File: src/rtl/uart_rx.sv
// UART receiver: 2-flop synchronizer and start/data/parity/stop FSM with a one-cycle rx_valid strobe.
// Optional build macro UART_RX_MAJORITY_EN selects 3-sample majority voting at every sample point.
module uart_rx #(
    parameter int CLK_FREQ  = 100_000_000,
    parameter int BAUD_RATE = 9600,
    parameter int DATA_BITS = 8,
    parameter int PARITY    = 0
) (
    input  logic                 clk,
    input  logic                 rst,
    input  logic                 rx_in,
    output logic [DATA_BITS-1:0] rx_data,
    output logic                 rx_valid,
    output logic                 rx_busy,
    output logic                 frame_err,
    output logic                 parity_err
);
    localparam int BIT_PERIOD = CLK_FREQ / BAUD_RATE;
    localparam int HALF       = BIT_PERIOD / 2;
    localparam logic [15:0] HALF_END = 16'(HALF - 1);
    localparam logic [15:0] BIT_END  = 16'(BIT_PERIOD - 1);
    localparam logic [3:0]  LAST_BIT = 4'(DATA_BITS - 1);

    typedef enum logic [2:0] {IDLE, START, DATA, PAR, STOP, WAIT_HIGH} state_t;

    state_t               state;
    logic [1:0]           sync;
    logic                 rxs;
    logic                 sample;
    logic [15:0]          cnt;
    logic [3:0]           bit_idx;
    logic [DATA_BITS-1:0] shreg;
    logic                 par_bad;

    always_ff @(posedge clk) begin
        if (rst) sync <= 2'b11;
        else     sync <= {sync[0], rx_in};
    end
    assign rxs = sync[1];

`ifdef UART_RX_MAJORITY_EN
    // Vote window is the current rxs plus the two previous values, so sample cycles do not move.
    logic [1:0] hist;
    always_ff @(posedge clk) begin
        if (rst) hist <= 2'b11;
        else     hist <= {hist[0], rxs};
    end
    assign sample = (rxs & hist[0]) | (rxs & hist[1]) | (hist[0] & hist[1]);
`else
    assign sample = rxs;
`endif

    always_ff @(posedge clk) begin
        if (rst) begin
            state      <= IDLE;
            cnt        <= '0;
            bit_idx    <= '0;
            shreg      <= '0;
            par_bad    <= 1'b0;
            rx_data    <= '0;
            rx_valid   <= 1'b0;
            rx_busy    <= 1'b0;
            frame_err  <= 1'b0;
            parity_err <= 1'b0;
        end else begin
            rx_valid <= 1'b0;
            case (state)
                IDLE: if (!rxs) begin
                    state   <= START;
                    cnt     <= '0;
                    rx_busy <= 1'b1;
                end
                START: if (cnt == HALF_END) begin
                    cnt     <= '0;
                    bit_idx <= '0;
                    if (!sample) state <= DATA;
                    else begin
                        state   <= IDLE;
                        rx_busy <= 1'b0;
                    end
                end else cnt <= cnt + 16'd1;
                DATA: if (cnt == BIT_END) begin
                    cnt     <= '0;
                    shreg   <= {sample, shreg[DATA_BITS-1:1]};
                    bit_idx <= bit_idx + 4'd1;
                    if (bit_idx == LAST_BIT) state <= (PARITY != 0) ? PAR : STOP;
                end else cnt <= cnt + 16'd1;
                PAR: if (cnt == BIT_END) begin
                    cnt     <= '0;
                    par_bad <= (PARITY == 1) ? ~(^shreg ^ sample) : (^shreg ^ sample);
                    state   <= STOP;
                end else cnt <= cnt + 16'd1;
                STOP: if (cnt == BIT_END) begin
                    cnt        <= '0;
                    rx_data    <= shreg;
                    frame_err  <= ~sample;
                    parity_err <= par_bad;
                    rx_valid   <= 1'b1;
                    if (sample) begin
                        state   <= IDLE;
                        rx_busy <= 1'b0;
                    end else state <= WAIT_HIGH;
                end else cnt <= cnt + 16'd1;
                // A held-low line (break) must not look like a new start bit.
                WAIT_HIGH: if (rxs) begin
                    state   <= IDLE;
                    rx_busy <= 1'b0;
                end
                default: begin
                    state   <= IDLE;
                    rx_busy <= 1'b0;
                end
            endcase
        end
    end
endmodule
File: config.mk
export PLATFORM = asap7
export DESIGN_NAME = uart_rx
export DESIGN_NICKNAME = d
export VERILOG_FILES = /design/src/rtl/uart_rx.sv
export SDC_FILE = /design/constraint.sdc
export NUM_CORES = 1
export LEC_CHECK = 0
export BUFFER_PORTS_ARGS = -buffer_cell BUFx4_ASAP7_75t_R
export CAP_MARGIN = 20
export CORE_ASPECT_RATIO = 1.1
export CORE_MARGIN = 1.2
export CORE_UTILIZATION = 42
export CORNER = BC
export CTS_CLUSTER_DIAMETER = 25
export DETAILED_ROUTE_END_ITERATION = 7
export PLACE_DENSITY = 0.74
export RECOVER_POWER = 100
export SYNTH_ARGS = -nofsm -noshare
export SYNTH_HDL_FRONTEND = slang
export SYNTH_SLANG_ARGS = --single-unit
File: constraint.sdc
# times in ps, capacitances in fF
create_clock -name clk -period 232 [get_ports clk]
set_input_delay 46.4 -clock clk [delete_from_list [all_inputs] [get_ports clk]]
set_output_delay 46.4 -clock clk [all_outputs]
set_load 1 [all_outputs]
==> results of run 1 <==
-- synthesized netlist by cell type --
cell type  instances  area share, %
AND2x2            10            2.6
AO21x1            15            3.8
OA21x2             2           0.60
OR3x1             13            3.3
INVx1             35            4.5
XNOR2x1            1           0.51
AOI21x1            8            2.7
OR2x2              5            1.3
OA211x2           23            7.8
XOR2x2             4            1.9
OAI21x1           10            3.4
NAND2x1           20            5.1
NOR3x1             1           0.47
OA22x2             1           0.43
DFFHQNx1          46             39
AND3x1            14            3.6
BUFx2              8            1.7
NAND3x1            1           0.47
BUFx3              2           0.51
AND4x1             6            1.8
XNOR2x2           12            5.6
AOI22x1            1           0.43
AOI211x1           1           0.51
OR4x1              5            1.5
BUFx4f             3            1.0
OR5x1              3            1.0
BUFx6f             1           0.43
NOR2x1             8            2.0
OR3x2              3           0.89
AND5x1             3            1.0
-- metrics by stage --
| step | area [µm²] | hold slack [ps] |
|---|---|---|
| CTS | 39.28 | 19.58 |
| floorplan | 34.29 | 30.38 |
| global placement | 38.26 | 31.03 |
| detailed placement | 38.26 | 30.96 |
| global route | 39.19 | 17.37 |
| finish | 39.19 | 20.44 |
-- cells in the final DEF (no fill, tap or decap), types with 9 or more instances in the layout --
| master | n |
|---|---|
| AND2x2 | 10 |
| NAND2x1 | 20 |
| BUFx2 | 9 |
| OA211x2 | 23 |
| OAI21x1 | 10 |
| INVx1 | 35 |
| OR3x1 | 14 |
| AND3x1 | 14 |
| DFFHQNx1 | 45 |
| BUFx3 | 16 |
| XNOR2x2 | 12 |
| BUFx4 | 13 |
| AO21x1 | 15 |
-- area by class of cell --
type / count / area (µm²) / area share [%]
Tap cell: 68 / 1.983 / 5.060
Clock inverter: 2 / 0.2187 / 0.5580
Clock buffer: 6 / 0.8019 / 2.046
Timing Repair Buffer: 34 / 3.164 / 8.073
Sequential cell: 46 / 13.43 / 34.26
Multi-Input combinational cell: 170 / 18.06 / 46.09
Inverter: 35 / 1.531 / 3.906
-- sequential cells by signal, summed over array words and instances (netlist names) --
| name | flops |
|---|---|
| cnt | 16 |
| shreg | 8 |
| frame_err | 1 |
| bit_idx | 4 |
| rx_data | 8 |
| state | 3 |
| rx_busy | 1 |
| par_bad | 1 |
| parity_err | 1 |
| rx_valid | 1 |
| sync | 2 |
-- metal layers --
metal  global-route usage, %  vias up
M7                         0        -
M6                         0        0
M5                     1.065        0
M4                     1.803        7
M3                     11.29       74
M2                     12.29     1208
M1                         -      957
-- final timing paths --
| path | from | end | slack, ps | depth (start not counted) |
|---|---|---|---|---|
| max | cnt[0] | shreg[2] | 8 | 6 |
| min | rx_in | sync[0] | 20 | 2 |
| max reg2reg | cnt[0] | shreg[2] | 8 | 6 |
| min reg2reg | sync[0] | sync[1] | 32 | 1 |
-- cells by family (layout without fill, tap and decap cells) --
group                     after synthesis  in the layout
buffers and inverters                  49             77
and+or+nand+nor                        92             92
DFF                                    46             46
xor gates and xnor gates               17             17
AOI/OAI and AO/OA                      61             61
-- worst max-delay path, stage by stage, from the launching register on --
cell,delay [ps]
DFFHQNx1,43
OR5x1,39
OR5x1,44
OR3x1,23
BUFx2,29
NAND2x1,14
OA211x2,21
-- where the power goes --
part / switching (mW) / total [mW] / internal, mW
Combinational: 0.0178 / 0.0317 / 0.0139
Clock: 0.112 / 0.207 / 0.0958
Sequential: 0.00114 / 0.301 / 0.300
==> reports/results.tsv, run 1 <==
stage	metric	value	unit
setup_path	endpoint class of the critical path	register	
floorplan	I/O pin count	15	
cts	clk sinks	46	
route	M4 routed WL	33	µm
timing	minimum clock period	224.4	ps
route	DR vias/cell	6.222	
logic_synthesis	XOR/XNOR Fraction of Synth Area	7.997	%
logic_synthesis	post-synthesis simple-gate area fraction	25.01	%
logic_synthesis	average size of a mapped cell	0.1294	µm²
setup_path	CP arrival	259	ps
logic_synthesis	Mapped Area	34.28	µm²
timing	Fmax	4.457	GHz
logic_synthesis	main combinational cell family by area after synthesis	simple AND/OR/NAND/NOR gates	
timing	final setup margin	7.618	ps
floorplan	Initial Utilization	43.76	%
status	status	complete, no violations	
cts	number of H-tree levels	2	
logic_synthesis	Adder-Cell Fraction of Synth Area	0	%
cts	CTS Buf Count	5	
setup_path	required time of the critical path	267	ps
setup_path	worst-path fanout max	16	
route	M2 WL	231	µm
cts	postcts setup bufs	0	
route	Vias	2246	
power	Pwr Total	0.5400	mW
timing	final setup fails	0	
timing	final hold violations	0	
timing	slew margin rel.	78.78	%
timing	Tcrit/Tclk final	96.72	%
logic_synthesis	Synth Instances	265	
route	TritonRoute pass-1 iters	3	
route	WL/cell	1.510	µm
route	M3 WL	275	µm
route	DRC viols	0	
timing	clk_skew	4.397	ps
global_route	first-pass GRT wire length	957	µm
floorplan	Die W	11.01	µm
logic_synthesis	Netlist cell types	30	
final_layout	Final Util	50.04	%
power	Max VDD drop	4.453	mV
cts	clock-pin slew on the worst setup and hold paths	34	ps
floorplan	die height	11.87	µm
route	initial detailed-routing violation count	47	
placement	port bufs	14	
logic_synthesis	Synthesized Nets	268	
timing	Sum Neg Setup Slack	0	ps
floorplan	num rows	34	
cts	CTS Hold Bufs	0	
setup_path	CP Launch Type	register	
global_route	GRT overflow	0	
timing	Max Slew Vio Count	0	
placement	Post-Place Cells	353	
global_route	GRT Resource Usage Total	5.476	%
cts	Skew-Pair Late Insertion Delay	43	ps
final_layout	FILL cells	417	
power	P per Cell Area	13780	mW/mm²
global_route	largest net degree at the start of global routing	17	
timing	worst-margin pin slew	67.90	ps
logic_synthesis	Seq/Total Area, Yosys	39.13	%
placement	Detailed Place HPWL	420.3	µm
final_layout	Synth-to-Final Area Change	14.33	%
power	Leakage	27.31	nW
placement	Place WS	7.675	ps
setup_path	Setup CP Type	reg2reg	
logic_synthesis	Seq cells post-synth	46	
final_layout	share of cells above drive strength 1	34.81	%
hold_path	worst hold path type	in2reg	
route	routed wire length	545	µm
logic_synthesis	compound-gate portion of the synthesized area	19.74	%
cts	post-CTS sizing	0	
floorplan	Die Footprint	130.8	µm²
final_layout	final net count	295	
flow_run	maxcap violations	0	
floorplan	Core Region	78.32	µm²
cts	CTS Buffer Depth	2	
cts	CTS tree	done	
route	max layer used	M5	
final_layout	fin cells	361	
route	post-route ant nets	0	
placement	GP Congestion	0.5318	
logic_synthesis	Synthesis Warnings	1	
cts	clk root buf	BUFx2	
timing	RSZ-0062 raised after global routing	no	
final_layout	Antenna Cells	0	
global_route	number of global-route vias before repair	2133	
Note: power is estimated with default switching activity, not from simulation.
==> inputs of run 2 (changes only) <==
--- a/config.mk
+++ b/config.mk
@@ -6,14 +6,13 @@
 export NUM_CORES = 1
 export LEC_CHECK = 0
 export BUFFER_PORTS_ARGS = -buffer_cell BUFx4_ASAP7_75t_R
-export CAP_MARGIN = 20
 export CORE_ASPECT_RATIO = 1.1
 export CORE_MARGIN = 1.2
 export CORE_UTILIZATION = 42
 export CORNER = BC
 export CTS_CLUSTER_DIAMETER = 25
 export DETAILED_ROUTE_END_ITERATION = 7
-export PLACE_DENSITY = 0.74
+export PLACE_DENSITY_LB_ADDON = 0.3
 export RECOVER_POWER = 100
 export SYNTH_ARGS = -nofsm -noshare
 export SYNTH_HDL_FRONTEND = slang
==> run 2 against run 1 <==
Cell count down 0.28%. Routed wire length down 0.73%. Maximum frequency about the same. Via count down 0.67%. Critical path depth unchanged. Total power down 12%. Largest cell class unchanged. Largest power group unchanged.
==> reports/results.tsv, run 2 (same netlist as run 1, synthesis figures left out) <==
stage	metric	value	unit
cts	CTS tree	done	
timing	slew margin rel.	79.04	%
floorplan	Die W	11.01	µm
cts	postcts setup bufs	0	
cts	CTS Buffer Depth	2	
final_layout	final net count	294	
global_route	GRT Resource Usage Total	5.403	%
flow_run	maxcap violations	0	
final_layout	Synth-to-Final Area Change	12.84	%
setup_path	worst-path cell chain	OR5x1 > OR5x1 > OR3x1 > BUFx2 > NAND2x1 > OA211x2	
route	DRC viols	0	
timing	Max Slew Vio Count	0	
final_layout	max reg flops	16	
setup_path	worst-path fanout max	16	
setup_path	required time of the critical path	264	ps
final_layout	Design Area, Final	38.68	µm²
route	Vias	2231	
floorplan	Core Region	78.32	µm²
timing	Fmax	4.458	GHz
timing	worst-margin pin slew	67.08	ps
setup_path	crit-path max cell delay	44	ps
placement	Post-Place Cells	352	
floorplan	Initial Utilization	43.76	%
timing	final hold violations	0	
final_layout	Antenna Cells	0	
setup_path	CP arrival	257	ps
timing	minimum clock period	224.3	ps
global_route	largest net degree at the start of global routing	17	
floorplan	die height	11.87	µm
setup_path	Worst path most repeated cell	OR5x1	
placement	Detailed Place HPWL	412.6	µm
timing	clk_skew	5.517	ps
route	TritonRoute pass-1 iters	6	
cts	number of H-tree levels	2	
placement	GP Congestion	0.5554	
route	post-route ant nets	0	
final_layout	Top Registers	cnt x16, rx_data x8, shreg x8	
cts	Skew-Pair Late Insertion Delay	43	ps
setup_path	CP Launch Type	register	
timing	final setup fails	0	
cts	clock-pin slew on the worst setup and hold paths	32	ps
final_layout	most flop-heavy register	cnt	
route	routed wire length	541	µm
setup_path	Setup CP Type	reg2reg	
power	P per Cell Area	12260	mW/mm²
setup_path	worst reg-to-reg path cell count	6	
cts	post-CTS sizing	0	
global_route	number of global-route vias before repair	2115	
floorplan	I/O pin count	15	
power	Max VDD drop	3.423	mV
final_layout	commonest non-fill, non-tap cell in the layout	DFFHQNx1	
global_route	first-pass GRT wire length	939	µm
route	WL/cell	1.503	µm
setup_path	CP max stage cell	OR5x1	
cts	CTS Hold Bufs	0	
floorplan	Die Footprint	130.8	µm²
global_route	GRT overflow	0	
power	Leakage	26.70	nW
timing	RSZ-0062 raised after global routing	no	
cts	clk root buf	BUFx2	
timing	Tcrit/Tclk final	96.70	%
status	status	complete, no violations	
route	initial detailed-routing violation count	70	
final_layout	fin cells	360	
cts	CTS Buf Count	5	
hold_path	WHS Path Cells	2	
cts	clk sinks	46	
placement	port bufs	14	
final_layout	commonest non-fill, non-tap cells in the layout	DFFHQNx1 (45), INVx1 (35), OA211x2 (23)	
floorplan	num rows	34	
hold_path	worst hold path type	in2reg	
final_layout	FILL cells	398	
final_layout	share of cells above drive strength 1	34.59	%
route	DR vias/cell	6.197	
setup_path	endpoint class of the critical path	register	
placement	DP Area	38.23	µm²
==> run 2: worst max-delay path: cells and delay by family, from the launching register on <==
family | cells | cell delay (ps)
buffers and inverters | 1 | 31
AOI/OAI and AO/OA | 1 | 20
and+or+nand+nor | 4 | 120
DFF | 1 | 42
==> run 2: final timing paths <==
check	startpoint	end	slack (ps)
max reg2reg	cnt[0]	shreg[7]	8
max	cnt[0]	shreg[7]	8
min reg2reg	sync[0]	sync[1]	34
min	rst	bit_idx[2]	20
==> run 2: final cells by class <==
cell class | instances | area (µm²) | area share, %
well taps | 68 | 1.983 | 5.126
flip-flops and latches | 46 | 13.43 | 34.72
clock inverters | 3 | 0.2479 | 0.6408
multi-input cells | 170 | 18.06 | 46.70
repair buffers | 33 | 3.062 | 7.916
inverters | 35 | 1.531 | 3.958
clock buffers | 5 | 0.3645 | 0.9423
==> run 2: power breakdown <==
group / total [mW] / switching (mW) / internal, mW / leakage (nW)
Combinational: 0.0304 / 0.0174 / 0.0130 / 18.7
Clock: 0.143 / 0.104 / 0.0386 / 0.397
Sequential: 0.301 / 0.00117 / 0.300 / 7.57
==> run 2: metal layers <==
metal | wire length, µm | GRT usage, % | share of wire (%) | vias to the layer above
M5 | 8 | 1.097 | 1.5 | 0
M2 | 238 | 12.62 | 44 | 1200
M3 | 263 | 10.95 | 49 | 70
M4 | 31 | 1.436 | 5.7 | 7
M1 | - | - | - | 954
M7 | 0 | 0 | 0 | -
M6 | 0 | 0 | 0 | 0
==> run 2: through the flow <==
stage	hold slack, ps	TNS [ps]	worst slack, ps	utilization [%]	power (mW)
after floorplan	30.38	-1.566	-1.566	-	0.3375
after global placement	32.03	0	14.27	48.81	0.3443
after detailed placement	31.99	0	12.96	48.81	0.3444
after CTS	19.60	0	11.60	49.59	0.4790
after global routing	18.81	0	2.188	49.39	0.4870
final	20.27	0	7.664	49.39	0.4742
==> inputs of run 3 (changes only) <==
--- a/config.mk
+++ b/config.mk
@@ -7,13 +7,13 @@
 export LEC_CHECK = 0
 export BUFFER_PORTS_ARGS = -buffer_cell BUFx4_ASAP7_75t_R
 export CORE_ASPECT_RATIO = 1.1
-export CORE_MARGIN = 1.2
 export CORE_UTILIZATION = 42
 export CORNER = BC
 export CTS_CLUSTER_DIAMETER = 25
 export DETAILED_ROUTE_END_ITERATION = 7
 export PLACE_DENSITY_LB_ADDON = 0.3
 export RECOVER_POWER = 100
+export SLEW_MARGIN = 5
 export SYNTH_ARGS = -nofsm -noshare
 export SYNTH_HDL_FRONTEND = slang
 export SYNTH_SLANG_ARGS = --single-unit
==> run 3 against run 2 <==
Register-to-register slack improved by 4 ps. Utilization fell by 0.089 points. Non-clock buffer count did not move. Routed wire length rose by 4.1%. Cell count did not move. Maximum frequency rose by 2.0%. Via count rose by 4.2%. Design area rose by 0.45%. Global-route usage rose by 0.39 points. Critical endpoint is now cnt[15].
==> reports/results.tsv, run 3 (same netlist as run 1, synthesis figures left out) <==
stage	metric	value	unit
setup_path	end of the critical path	cnt[15]	
route	initial detailed-routing violation count	30	
hold_path	Hold Startpoint	rst	
route	Vias	2325	
cts	CTS Hold Bufs	0	
floorplan	Initial Utilization	43.49	%
global_route	GRT overflow	0	
final_layout	share of cells above drive strength 1	34.93	%
global_route	GRT Resource Usage Total	5.797	%
timing	RSZ-0062 raised after global routing	no	
hold_path	worst hold path type	in2reg	
cts	CTS tree	done	
status	status	complete, no violations	
placement	GP Congestion	0.5186	
cts	postcts setup bufs	0	
setup_path	required time of the critical path	264	ps
final_layout	Top Registers	cnt x16, rx_data x8, shreg x8	
power	Max VDD drop	3.996	mV
final_layout	commonest non-fill, non-tap cell in the layout	DFFHQNx1	
final_layout	max reg flops	16	
placement	Detailed Place HPWL	422.6	µm
global_route	number of global-route vias before repair	2112	
timing	final hold violations	0	
power	Leakage	26.96	nW
route	post-route ant nets	0	
power	clock share of power	33.7	%
timing	final setup fails	0	
final_layout	Synth-to-Final Area Change	13.35	%
timing	final setup margin	12.13	ps
power	P per Cell Area	12860	mW/mm²
floorplan	Die Footprint	121.8	µm²
floorplan	I/O pin count	15	
cts	clk sinks	46	
timing	worst-margin pin slew	72.77	ps
route	WL/cell	1.564	µm
route	DR vias/cell	6.458	
placement	port bufs	14	
setup_path	Reg2Reg Setup Slack	12	ps
cts	post-CTS sizing	0	
final_layout	Final Util	49.30	%
cts	clk root buf	BUFx2	
setup_path	Setup crit start	cnt[0]	
setup_path	CP arrival	252	ps
final_layout	final net count	294	
final_layout	commonest non-fill, non-tap cells in the layout	DFFHQNx1 (45), INVx1 (35), OA211x2 (23)	
timing	Max Slew Vio Count	0	
timing	minimum clock period	219.9	ps
timing	clk_skew	3.246	ps
cts	number of H-tree levels	2	
final_layout	most flop-heavy register	cnt	
power	Gate power share	6.1	%
setup_path	Setup CP Type	reg2reg	
flow_run	maxcap violations	0	
setup_path	CP Launch Type	register	
floorplan	Die W	10.61	µm
floorplan	die height	11.47	µm
final_layout	Antenna Cells	0	
timing	slew margin rel.	77.26	%
timing	Fmax	4.548	GHz
setup_path	worst-path fanout max	3	
power	Psw	0.1188	mW
setup_path	worst reg-to-reg path cell count	6	
floorplan	Core Region	78.82	µm²
cts	Skew-Pair Late Insertion Delay	41	ps
power	Internal Power	0.3807	mW
setup_path	endpoint class of the critical path	register	
power	Switching Fraction	23.79	%
placement	Place WS	11.26	ps
route	DRC viols	0	
power	Sequential Power Share	60.2	%
cts	clock-pin slew on the worst setup and hold paths	31	ps
final_layout	FILL cells	411	
timing	Tcrit/Tclk final	94.77	%
cts	CTS Buffer Depth	2	
setup_path	RR Endpoint	cnt[15]	
route	TritonRoute pass-1 iters	3	
floorplan	num rows	34	
cts	CTS Buf Count	5	
global_route	first-pass GRT wire length	942	µm
route	routed wire length	563	µm
global_route	largest net degree at the start of global routing	17	
setup_path	reg2reg start	cnt[0]	
run 3: cell count changes in the layout (fill, tap and decap cells not counted):
cell,delta
BUFx12,+1
INVx3,-2
OR3x1,-1
BUFx2,+1
OR3x2,+1
run 3: final cells by class:
type / count / area [µm²] / area share (%)
well taps: 68 / 1.983 / 5.103
repair buffers: 33 / 3.062 / 7.880
multi-input cells: 170 / 18.08 / 46.53
flip-flops and latches: 46 / 13.43 / 34.56
clock buffers: 7 / 0.6707 / 1.726
clock inverters: 1 / 0.1021 / 0.2627
inverters: 35 / 1.531 / 3.940
run 3: how the worst min path moves through the flow:
stage / to / slack (ps) / cells past startpoint
3_5_place_dp: sync[1] / 32 / 1
3_3_place_gp: sync[1] / 32 / 1
5_1_grt: sync[0] / 19 / 2
4_1_cts: bit_idx[2] / 20 / 2
6_report: bit_idx[2] / 22 / 2
2_1_floorplan: sync[1] / 30 / 1
run 3: per-layer routing:
layer	share of wire, %	vias up	routed length, µm	track usage, %
M7	0	-	0	0
M6	0	0	0	0
M5	1.6	0	9	1.280
M4	5.2	10	29	1.717
M3	48	77	273	11.56
M2	45	1283	251	13.62
M1	-	955	-	-
run 3: per-stage QoR:
stage               instance area [µm²]  power, mW  std cells  setup TNS [ps]  hold WS (ps)
CTS                               39.00     0.5033        360               0         19.86
detailed placement                38.23     0.3444        352               0         32.30
finish                            38.86     0.4995        360               0         21.77
floorplan                         34.29     0.3375        265          -1.566         30.38
global placement                  38.23     0.3445        352               0         32.00
global route                      38.86     0.5100        360               0         19.41
run 3: critical path, cell delays in order (launching register included):
cell      delay, ps
DFFHQNx1         42
OR5x1            39
OR4x1            30
OR5x1            35
OR3x1            23
XOR2x2           24
AND3x1           17
run 3: power groups by stage:
stage / combinational [mW] / sequential, mW / clock [mW]
final: 0.0303 / 0.301 / 0.168
after global routing: 0.0317 / 0.301 / 0.177
after CTS: 0.0319 / 0.301 / 0.171
after detailed placement: 0.0317 / 0.313 / 0
after global placement: 0.0318 / 0.313 / 0
after floorplan: 0.0244 / 0.313 / 0
